--- src/rtl/hv_pkg.sv ---
// rtl/hv_pkg.sv - shared widths and NTSC/PAL raster constants for the H/V counters
package hv_pkg;

  localparam int HV_W         = 9;
  localparam int NTSC_H_TOTAL = 341;
  localparam int NTSC_V_TOTAL = 262;
  localparam int PAL_H_TOTAL  = 341;
  localparam int PAL_V_TOTAL  = 312;
  localparam int NTSC_SKIP_H  = 339;

  function automatic logic [HV_W-1:0] hv_val(input int x);
    return x[HV_W-1:0];
  endfunction

endpackage

--- src/rtl/hv_wrap_counter.sv ---
// rtl/hv_wrap_counter.sv - counter with clear, load and wrap-to-zero at LIMIT
module hv_wrap_counter
  import hv_pkg::*;
#(
  parameter int LIMIT = 1
) (
  input  logic            clk,
  input  logic            rst,
  input  logic            clr,
  input  logic            load,
  input  logic [HV_W-1:0] load_val,
  input  logic            inc,
  output logic [HV_W-1:0] value,
  output logic            wrap
);

  localparam logic [HV_W-1:0] LIM = hv_val(LIMIT);

  // Strobe only for a genuine roll-over, not when a clear or load wins.
  assign wrap = ~rst & ~clr & ~load & inc & (value == LIM);

  always_ff @(posedge clk) begin
    if (rst) begin
      value <= '0;
    end else if (clr) begin
      value <= '0;
    end else if (load) begin
      value <= load_val;
    end else if (inc) begin
      value <= (value == LIM) ? '0 : value + 1'b1;
    end
  end

endmodule

--- src/rtl/hv_counters.sv ---
// rtl/hv_counters.sv - PPU H/V raster counters; HV_ODD_SKIP_EN enables odd-frame dot skip
module hv_counters
  import hv_pkg::*;
#(
  parameter int H_TOTAL = NTSC_H_TOTAL,
  parameter int V_TOTAL = NTSC_V_TOTAL,
  parameter int SKIP_H  = NTSC_SKIP_H
) (
  input  logic            PCLK,
  input  logic            RES,
  input  logic            HC,
  input  logic            VC,
  input  logic            BLNK,
  output logic [HV_W-1:0] H_out,
  output logic [HV_W-1:0] V_out,
  output logic            ODD,
  output logic            HEND,
  output logic            VEND
);

  localparam logic [HV_W-1:0] H_LAST  = hv_val(H_TOTAL - 1);
  localparam logic [HV_W-1:0] V_LAST  = hv_val(V_TOTAL - 1);
  localparam logic [HV_W-1:0] SKIP_AT = hv_val(SKIP_H - 1);
  localparam logic [HV_W-1:0] SKIP_TO = hv_val(SKIP_H + 1);
  // Skipping the final dot leaves nothing to jump to, so the skip just ends the line.
  localparam bit SKIP_ENDS_LINE = (SKIP_H + 1 >= H_TOTAL);

  logic skip_line;
  logic skip_hit;
  logic skip_jump;
  logic skip_end;
  logic h_last;
  logic v_wrap;
  logic unused_h_wrap;

`ifdef HV_ODD_SKIP_EN
  assign skip_line = (V_out == V_LAST) & ODD & ~BLNK;
`else
  logic unused_blnk;
  assign unused_blnk = BLNK;
  assign skip_line   = 1'b0;
`endif

  assign skip_hit  = skip_line & (H_out == SKIP_AT);
  assign skip_jump = skip_hit & ~SKIP_ENDS_LINE;
  assign skip_end  = skip_hit & SKIP_ENDS_LINE;
  assign h_last    = (H_out == H_LAST) | skip_end;

  assign HEND = h_last;
  assign VEND = h_last & (V_out == V_LAST);

  hv_wrap_counter #(.LIMIT(H_TOTAL - 1)) u_h (
    .clk      (PCLK),
    .rst      (RES),
    .clr      (HC | skip_end),
    .load     (skip_jump),
    .load_val (SKIP_TO),
    .inc      (1'b1),
    .value    (H_out),
    .wrap     (unused_h_wrap)
  );

  // HC is a forced end of line, so V advances on it exactly as on a natural wrap.
  hv_wrap_counter #(.LIMIT(V_TOTAL - 1)) u_v (
    .clk      (PCLK),
    .rst      (RES),
    .clr      (VC),
    .load     (1'b0),
    .load_val ('0),
    .inc      (h_last | HC),
    .value    (V_out),
    .wrap     (v_wrap)
  );

  always_ff @(posedge PCLK) begin
    if (RES) begin
      ODD <= 1'b0;
    end else if (v_wrap) begin
      ODD <= ~ODD;
    end
  end

endmodule

--- config.mk ---
export PLATFORM = ihp-sg13g2
export DESIGN_NAME = hv_counters
export DESIGN_NICKNAME = d
export VERILOG_FILES = /design/src/rtl/hv_pkg.sv /design/src/rtl/hv_wrap_counter.sv /design/src/rtl/hv_counters.sv
export SDC_FILE = /design/constraint.sdc
export NUM_CORES = 1
export LEC_CHECK = 0
export ABC_AREA = 0
export BUFFER_PORTS_ARGS = -buffer_cell sg13g2_buf_2
export CORE_UTILIZATION = 36
export CTS_CLUSTER_DIAMETER = 40
export DETAILED_ROUTE_END_ITERATION = 16
export GPL_TIMING_DRIVEN = 1
export PLACE_DENSITY_LB_ADDON = 0.08
export SLEW_MARGIN = 20
export SYNTH_ARGS = -nofsm -noshare
export SYNTH_HDL_FRONTEND = slang
export SYNTH_HIERARCHICAL = 1
export SYNTH_SLANG_ARGS = --single-unit
export TNS_END_PERCENT = 5
--- constraint.sdc ---
create_clock -name PCLK -period 2.9 [get_ports PCLK]
set_input_delay 0.58 -clock PCLK [delete_from_list [all_inputs] [get_ports PCLK]]
set_output_delay 0.58 -clock PCLK [all_outputs]
set_load 0.05 [all_outputs]
==> results of run 1 <==
==> layer usage <==
metal   vias up  wire length, um
Metal1      716                -
Metal2      543             2820
Metal3       15             1920
Metal4        0               54
Metal5        -                0
==> worst paths after layout <==
check,start,end,cells past startpoint
worst max-delay path,u_h/value[6],ODD,9
worst min-delay path,ODD,ODD,2
worst max register to register,u_h/value[6],ODD,9
worst min register to register,ODD,ODD,2
==> registers in the layout (all words and copies together), names as in the netlist <==
signal / cells
u_h/value: 9
u_v/value: 9
ODD: 1
==> per-stage QoR <==
stage               instance area [sq um]  hold slack (ns)  setup WS [ns]
finish                               3040            0.350           1.12
floorplan                            2770            0.446           1.19
global route                         3040            0.375          0.934
detailed placement                   2960            0.343           1.10
CTS                                  3040            0.357           1.07
global placement                     2960            0.314           1.09
==> cell usage in the layout, fill, tap and decap left out <==
cell type   n
nand2b_1    3
nor4_1      1
nand4_1     9
nand2_2     1
nand3b_1    1
xor2_1      5
nor3_1      3
tiehi      25
dfrbpq_1   19
nand3_1     7
buf_1       3
inv_1      10
a21o_1      2
buf_4       5
a221oi_1    2
tielo      29
nor3_2      2
nor4_2      2
nor2_1     19
xnor2_1     7
and4_1      2
nor2b_1     6
or2_1       3
and2_1      4
a21oi_1    21
or4_1       1
o21ai_1    20
nand2_1    14
mux2_1      1
buf_2      24
==> area by class of cell <==
cell class	count	area, sq um	share of cell area
Clock buffer	5	72.6	0.0239
Clock inverter	1	5.44	0.00179
Inverter	9	49.0	0.0161
Multi-Input combinational cell	136	1350	0.444
Sequential cell	19	931	0.307
Tie cell	54	392	0.129
Timing Repair Buffer	27	240	0.0789
==> power by group <==
group / switching (mW) / internal (mW) / total (mW)
Sequential: 0.00955 / 0.366 / 0.375
Combinational: 0.0465 / 0.0193 / 0.0659
Clock: 0.0616 / 0.0644 / 0.126
==> critical path, stage by stage (launching register included) <==
cell and delay [ns]:
dfrbpq_1 0.24, nor2b_1 0.13, nand4_1 0.26, o21ai_1 0.39
nor2b_1 0.23, and2_1 0.12, nand2_1 0.05, nor2_1 0.09
xnor2_1 0.08, nor2_1 0.07
==> flow_metrics.py, run 1 <==
metrics = {
    "run_status": {
        "outcome": "finished, final reports clean",
    },
    "route": {
        "drc_errors": 0,
        "antenna_left": 0,
        "post_drt_via_cell_ratio": 5.08,
        "vias": 1274,
        "drt-pass1-iter-count": 4,
        "drt-total-wl_um": 4790,
        "wl_per_cell_um": 19.1,
        "drt_iter0_markers": 70,
    },
    "clock_network": {
        "cts_tree": "done",
        "cts-htree-levels": 2,
        "cts_buffer_depth": 2,
        "cts_resized": 0,
        "numCtsBuffers": 5,
        "cts_root_buf": "buf_4",
        "cts.sinks": 19,
        "path_clk_slew_ns": 0.04,
        "post-cts-setup-buffers": 0,
        "clk_latency_ns": 0.19,
        "holdBufCountCts": 0,
    },
    "place": {
        "gp_congestion": 0.481,
        "io_buffers": 24,
        "dp.cells": 245,
        "dpl.hpwl_um": 3660,
    },
    "global_routing": {
        "gr-total-overflow": 0,
        "grt.busiest_layer": "Metal2",
        "grt_max_degree": 15,
        "antenna_found_initial": 0,
        "gr-usage-metal3": 0.0679,
        "track_usage": 0.0490,
        "grt_use_metal4": 0,
        "grt_pass1_vias": 1226,
        "use_metal2": 0.137,
        "grt_pass1_wl_um": 7500,
    },
    "sta": {
        "rsz0062_at_grt": "false",
        "final-max-slew-violation-count": 0,
        "period_minus_slack_ns": 1.78,
        "finalSetupTns_ns": 0,
        "setup_viol": 0,
        "timing.final.crit_share": 0.615,
        "drv_fanout": 0,
        "max_slew_margin": 0.855,
        "fmax_mhz": 560,
        "worst_slew_pin_slew_ns": 0.365,
        "final_hold_viol_count": 0,
        "skew_ns": 0.00360,
    },
    "logic_synthesis": {
        "avgSynthCellArea_sq_um": 14.0,
        "syn_area_sq_um": 2410,
        "ys.warnings.count": 5,
        "netlist_instances": 172,
    },
    "setup_path": {
        "critPathRequiredTime_ns": 2.96,
        "cp-end-kind": "flop",
        "start_kind": "flop",
        "path_class": "reg2reg",
        "arrival_ns": 1.84,
        "cp_max_fo": 7,
        "ff2ff_setup_slack_ns": 1.12,
    },
    "finish": {
        "postLayoutCoreUtil": 0.471,
        "drive_gt1_frac": 0.135,
        "nFillCells": 443,
        "diodes": 0,
        "instances_no_fill": 251,
        "area_growth_pct": 26.1,
        "nets": 257,
    },
    "die": {
        "ios": 26,
        "die_area_sq_um": 13600,
        "die_w_um": 117,
        "die_height_um": 117,
        "nWellTaps": 0,
        "row_count": 21,
        "coreArea_sq_um": 6440,
        "start_util": 0.374,
    },
    "pwr": {
        "power_mw": 0.567,
        "cellLeakagePower_nw": 212,
        "power_density_nw_per_um2": 187,
        "ir_drop_mv": 1.29,
    },
    "job": {
        "max-cap-violations": 0,
    },
    "hold_path": {
        "hold_class": "reg2reg",
    },
}
Power figures use the tool's default switching activity.
==> run 2: changes to the inputs <==
--- a/config.mk
+++ b/config.mk
@@ -5,7 +5,7 @@
 export SDC_FILE = /design/constraint.sdc
 export NUM_CORES = 1
 export LEC_CHECK = 0
-export ABC_AREA = 0
+export ABC_AREA = 1
 export BUFFER_PORTS_ARGS = -buffer_cell sg13g2_buf_2
 export CORE_UTILIZATION = 36
 export CTS_CLUSTER_DIAMETER = 40
==> constraint.sdc (replaced) <==
create_clock -name PCLK -period 1.8 [get_ports PCLK]
set_input_delay 0.36 -clock PCLK [delete_from_list [all_inputs] [get_ports PCLK]]
set_output_delay 0.36 -clock PCLK [all_outputs]
set_load 0.05 [all_outputs]
==> run 2 against run 1 <==
Final cell count is 2.0% lower. Critical path type unchanged. Non-clock buffer count fell by 3. Final area fell by 5.0%. Critical endpoint is now u_v/value[2]. Total power grew 58%. Register-to-register slack lost 0.69 ns. First-iteration DRC count shrank 53%. Worst setup slack worse by 0.69 ns. Clock skew barely moved. Utilization is 0.72 points higher. Die area decreased by 2.7%.
==> flow_metrics.py, run 2 <==
metrics = {
    "sta": {
        "period_minus_slack_ns": 1.37,
        "worst_slew_pin_slew_ns": 0.214,
        "timing.final.crit_share": 0.763,
        "skew_ns": 0.00384,
        "final-max-slew-violation-count": 0,
        "setup_viol": 0,
        "max_slew_margin": 0.915,
        "finalSetupTns_ns": 0,
        "rsz0062_at_grt": "false",
        "drv_fanout": 0,
        "final_hold_viol_count": 0,
        "fmax_mhz": 728,
    },
    "global_routing": {
        "grt_max_degree": 11,
        "antenna_found_initial": 0,
        "grt_pass1_vias": 1231,
        "grt_pass1_wl_um": 7140,
        "gr-total-overflow": 0,
        "track_usage": 0.0503,
    },
    "die": {
        "die_height_um": 115,
        "coreArea_sq_um": 6020,
        "start_util": 0.384,
        "die_w_um": 115,
        "ios": 26,
        "die_area_sq_um": 13300,
        "row_count": 20,
        "nWellTaps": 0,
    },
    "clock_network": {
        "clk_latency_ns": 0.19,
        "path_clk_slew_ns": 0.04,
        "cts_resized": 0,
        "holdBufCountCts": 0,
        "post-cts-setup-buffers": 0,
        "cts.sinks": 19,
        "cts_root_buf": "buf_4",
        "cts_tree": "done",
        "cts-htree-levels": 2,
        "cts_buffer_depth": 2,
        "numCtsBuffers": 5,
    },
    "logic_synthesis": {
        "ys.warnings.count": 5,
        "netlist_instances": 178,
        "syn_area_sq_um": 2320,
        "avgSynthCellArea_sq_um": 13.0,
    },
    "finish": {
        "diodes": 0,
        "drive_gt1_frac": 0.187,
        "area_growth_pct": 24.5,
        "final_common_cell": "inv_1",
        "nets": 252,
        "postLayoutCellArea_sq_um": 2880,
        "reg_top3": "u_h/value (9), u_v/value (9), ODD (1)",
        "nFillCells": 399,
        "layout_common_cells": "26 x inv_1, 25 x tiehi, 24 x buf_2",
    },
    "place": {
        "dpl.hpwl_um": 3460,
        "placed_area_sq_um": 2810,
        "gp_congestion": 0.455,
        "io_buffers": 24,
    },
    "setup_path": {
        "critPathRequiredTime_ns": 1.86,
        "path_class": "reg2reg",
        "cp-end-kind": "flop",
        "cp_max_fo": 6,
        "arrival_ns": 1.43,
        "start_kind": "flop",
    },
    "pwr": {
        "power_density_nw_per_um2": 311,
        "cellLeakagePower_nw": 199,
        "ir_drop_mv": 2.80,
    },
    "route": {
        "drt-pass1-iter-count": 4,
        "drc_errors": 0,
        "metal3_length_um": 1680,
        "antenna_left": 0,
        "vias": 1204,
        "drt-total-wl_um": 4390,
        "drt_iter0_markers": 33,
        "dr_wl_metal4_um": 66,
        "post_drt_via_cell_ratio": 4.89,
        "wl_metal2_um": 2650,
        "wl_per_cell_um": 17.8,
    },
    "run_status": {
        "outcome": "finished, final reports clean",
    },
    "hold_path": {
        "hold_class": "reg2reg",
    },
    "job": {
        "max-cap-violations": 0,
    },
}
==> run 2: cell count changes in the layout (fill, tap and decap cells not counted), moves of 7 or more <==
cell | previous run | this run
o21ai_1 | 20 | 9
a22oi_1 | 0 | 9
nand3_1 | 7 | 15
tielo | 29 | 19
nand4_1 | 9 | 2
inv_1 | 10 | 26
==> run 2: metrics by stage <==
step	worst slack, ns	utilization	power, mW	hold WS (ns)	std cells
6_report	0.426	0.479	0.897	0.321	246
5_1_grt	0.269	0.479	0.939	0.353	246
4_1_cts	0.421	0.479	0.907	0.325	246
3_5_place_dp	0.436	0.466	0.700	0.313	240
3_3_place_gp	0.451	0.466	0.700	0.309	240
2_1_floorplan	0.493	-	0.678	0.433	218
==> run 2: worst max-delay path, cell delays in order (launching register included) <==
cell	delay [ns]
dfrbpq_1	0.25
nand2_1	0.09
nor2_2	0.06
nand3_1	0.16
nand2b_1	0.16
inv_1	0.09
nor2_1	0.12
inv_1	0.09
nor3_1	0.11
a21oi_1	0.05
a21oi_1	0.08
==> run 2: worst paths after layout <==
path,start,to,slack (ns),cells after the start
setup / recovery,u_h/value[2],u_v/value[2],0.43,10
hold / removal,ODD,ODD,0.32,2
setup reg to reg,u_h/value[2],u_v/value[2],0.43,10
hold reg to reg,ODD,ODD,0.32,2
==> run 2: metal layers <==
layer / up-vias / share of wire / global-route usage
Metal1: 697 / - / -
Metal2: 499 / 0.60 / 0.136
Metal3: 8 / 0.38 / 0.0728
Metal4: 0 / 0.015 / 0
Metal5: - / 0 / 0
==> run 2: cell type report <==
class / instances / area [sq um] / share of cell area
clock buffer: 5 / 72.6 / 0.0252
clock inverter: 1 / 5.44 / 0.00189
inverter: 28 / 161 / 0.0560
multi-input combinational: 125 / 1180 / 0.408
sequential: 19 / 931 / 0.323
tie: 44 / 319 / 0.111
timing repair buffer: 24 / 218 / 0.0755
==> run 2: where the power goes <==
group / internal (mW) / total, mW / switching [mW]
logic: 0.0287 / 0.0973 / 0.0685
clock network: 0.104 / 0.200 / 0.0964
registers: 0.587 / 0.600 / 0.0122
==> run 3: changes to the inputs <==
==> constraint.sdc (replaced) <==
create_clock -name PCLK -period 1.2 [get_ports PCLK]
set_input_delay 0.24 -clock PCLK [delete_from_list [all_inputs] [get_ports PCLK]]
set_output_delay 0.24 -clock PCLK [all_outputs]
set_load 0.05 [all_outputs]
==> run 3 against run 2 <==
Register-to-register slack got worse by 0.31 ns. Worst hold slack worse by 0.079 ns. Worst setup slack worse by 0.35 ns. Die area unchanged. Sequential power is 50% higher. Final area rose by 6.0%. Clock skew up 0.0018 ns. First-iteration DRC count is 24% higher. Count of clock-buffer cells in the layout up 2. Sequential share of layout area is 1.2 points lower. Total power grew 54%. Largest power group unchanged.
==> flow_metrics.py, run 3 (same netlist as run 2, synthesis figures left out) <==
metrics = {
    "die": {
        "die_w_um": 115,
        "start_util": 0.384,
        "coreArea_sq_um": 6020,
        "die_area_sq_um": 13300,
        "die_height_um": 115,
        "ios": 26,
        "row_count": 20,
        "nWellTaps": 0,
    },
    "run_status": {
        "outcome": "finished, final reports clean",
    },
    "setup_path": {
        "path_cells": "nor2b_2, nand3_1, buf_2, nor2_2, buf_8",
        "r2r-start": "u_h/value[0]",
        "cp.buffers_inverters": 2,
        "path_class": "reg2out",
        "arrival_ns": 0.89,
        "cpMaxStageDelayCell": "dfrbpq_2",
        "ff2ff_setup_slack_ns": 0.12,
        "cp-end-kind": "output port",
        "reg2reg_to": "u_h/value[8]",
        "critPathRequiredTime_ns": 0.96,
        "critPathTopFamily": "simple AND/OR/NAND/NOR gates",
        "worst-r2r-cell-count": 8,
        "start_kind": "flop",
        "cp_max_fo": 2,
        "critPathMaxStageDelay_ns": 0.19,
    },
    "sta": {
        "period_minus_slack_ns": 1.13,
        "skew_ns": 0.00563,
        "rsz0062_at_grt": "true",
        "timing.final.crit_share": 0.940,
        "setup_viol": 0,
        "drv_fanout": 0,
        "worst_slew_pin_slew_ns": 0.214,
        "max_slew_margin": 0.915,
        "final_hold_viol_count": 0,
        "final-max-slew-violation-count": 0,
        "fmax_mhz": 887,
    },
    "route": {
        "drc_errors": 0,
        "wl_per_cell_um": 17.7,
        "drt_iter0_markers": 41,
        "post_drt_via_cell_ratio": 4.92,
        "drt-pass1-iter-count": 4,
        "antenna_left": 0,
        "wl_metal2_um": 2740,
        "drt-total-wl_um": 4600,
        "dr_wl_metal4_um": 116,
        "metal3_length_um": 1750,
        "vias": 1280,
        "topRoutingLayerUsed": "Metal4",
    },
    "place": {
        "dpl.hpwl_um": 3680,
        "io_buffers": 24,
        "gp_congestion": 0.457,
    },
    "pwr": {
        "power_density_nw_per_um2": 453,
        "ir_drop_mv": 4.37,
        "pwr-share-seq": 0.649,
        "p_clk_frac": 0.236,
        "pwr-share-comb": 0.115,
        "swShare": 0.200,
        "p_int_mw": 1.11,
        "cellLeakagePower_nw": 191,
        "power_mw": 1.38,
        "p_sw_mw": 0.277,
    },
    "finish": {
        "layout_common_cells": "25 x tiehi, 25 x inv_1, 23 x buf_2",
        "drive_gt1_frac": 0.242,
        "ff_latch_area_sq_um": 951,
        "multi_input_area_sq_um": 1190,
        "postLayoutCoreUtil": 0.507,
        "diodes": 0,
        "reg_top3": "u_h/value (9), u_v/value (9), ODD (1)",
        "area_growth_pct": 32.0,
        "nFillCells": 391,
        "nets": 264,
    },
    "clock_network": {
        "cts_buffer_depth": 2,
        "clk_latency_ns": 0.19,
        "cts_tree": "done",
        "path_clk_slew_ns": 0.04,
        "holdBufCountCts": 0,
        "cts.sinks": 19,
        "numCtsBuffers": 5,
        "post-cts-setup-buffers": 0,
        "cts-htree-levels": 2,
        "cts_root_buf": "buf_4",
    },
    "job": {
        "max-cap-violations": 0,
    },
    "global_routing": {
        "grt_pass1_vias": 1299,
        "gr-total-overflow": 0,
        "track_usage": 0.0535,
        "grt_pass1_wl_um": 7720,
        "antenna_found_initial": 0,
        "grt_max_degree": 11,
    },
    "hold_path": {
        "worstHoldEndpoint": "ODD",
        "hold_class": "in2reg",
        "whs_path_depth": 3,
        "min_from": "RES",
    },
}
-- run 3: changes by cell type in the layout (fill, tap and decap cells not counted), moves of 2 or more --
cell and change:
buf_1 +13, buf_8 +2, dfrbpq_2 +11, dfrbpq_1 -11
nor2_1 -2, nor2_2 +2
-- run 3: layout make-up --
cell class | instances | share of cell area
tie | 44 | 0.105
timing repair buffer | 36 | 0.110
clock inverter | 1 | 0.00178
multi-input combinational | 125 | 0.391
inverter | 28 | 0.0534
sequential | 19 | 0.311
clock buffer | 7 | 0.0285
-- run 3: how the worst max path moves through the flow --
stage | start | endpoint | cells past startpoint
detailed placement | u_h/value[8] | u_v/value[2] | 9
global route | u_h/value[2] | VEND | 6
finish | u_h/value[8] | VEND | 5
floorplan | u_h/value[2] | ODD | 9
CTS | u_h/value[8] | VEND | 5
global placement | u_h/value[8] | u_v/value[8] | 9
-- run 3: per-stage QoR --
step	cell area, sq um	hold WS (ns)	instances	setup WS, ns	setup TNS [ns]
2_1_floorplan	2620	0.354	218	0.00760	0
6_report	3060	0.243	260	0.0726	0
4_1_cts	3010	0.240	260	0.00900	0
3_5_place_dp	2910	0.315	253	0.0496	0
3_3_place_gp	2910	0.304	253	0.0596	0
5_1_grt	3060	0.239	260	-0.0142	-0.0288
-- run 3: tightest hold or removal path, stage by stage --
cell	delay, ns
buf_2	0.07
a21oi_1	0.03
nor2b_1	0.06
-- run 3: what timing repair did --
item	4_1_cts	5_1_grt
hold endpoints to repair	0	0
gates resized for setup	2	11
pin swaps	2	2
endpoints found under the setup margin	1	8
-- run 3: layer usage --
metal,GRT usage,vias up
Metal2,0.146,521
Metal1,-,727
Metal4,0,0
Metal5,0,-
Metal3,0.0765,32
-- run 3: power groups by stage --
stage	registers, mW	logic [mW]	clock network, mW
2_1_floorplan	0.943	0.0771	0
3_3_place_gp	0.907	0.152	0
3_5_place_dp	0.907	0.152	0
4_1_cts	0.897	0.152	0.343
5_1_grt	0.901	0.180	0.368
6_report	0.899	0.159	0.327
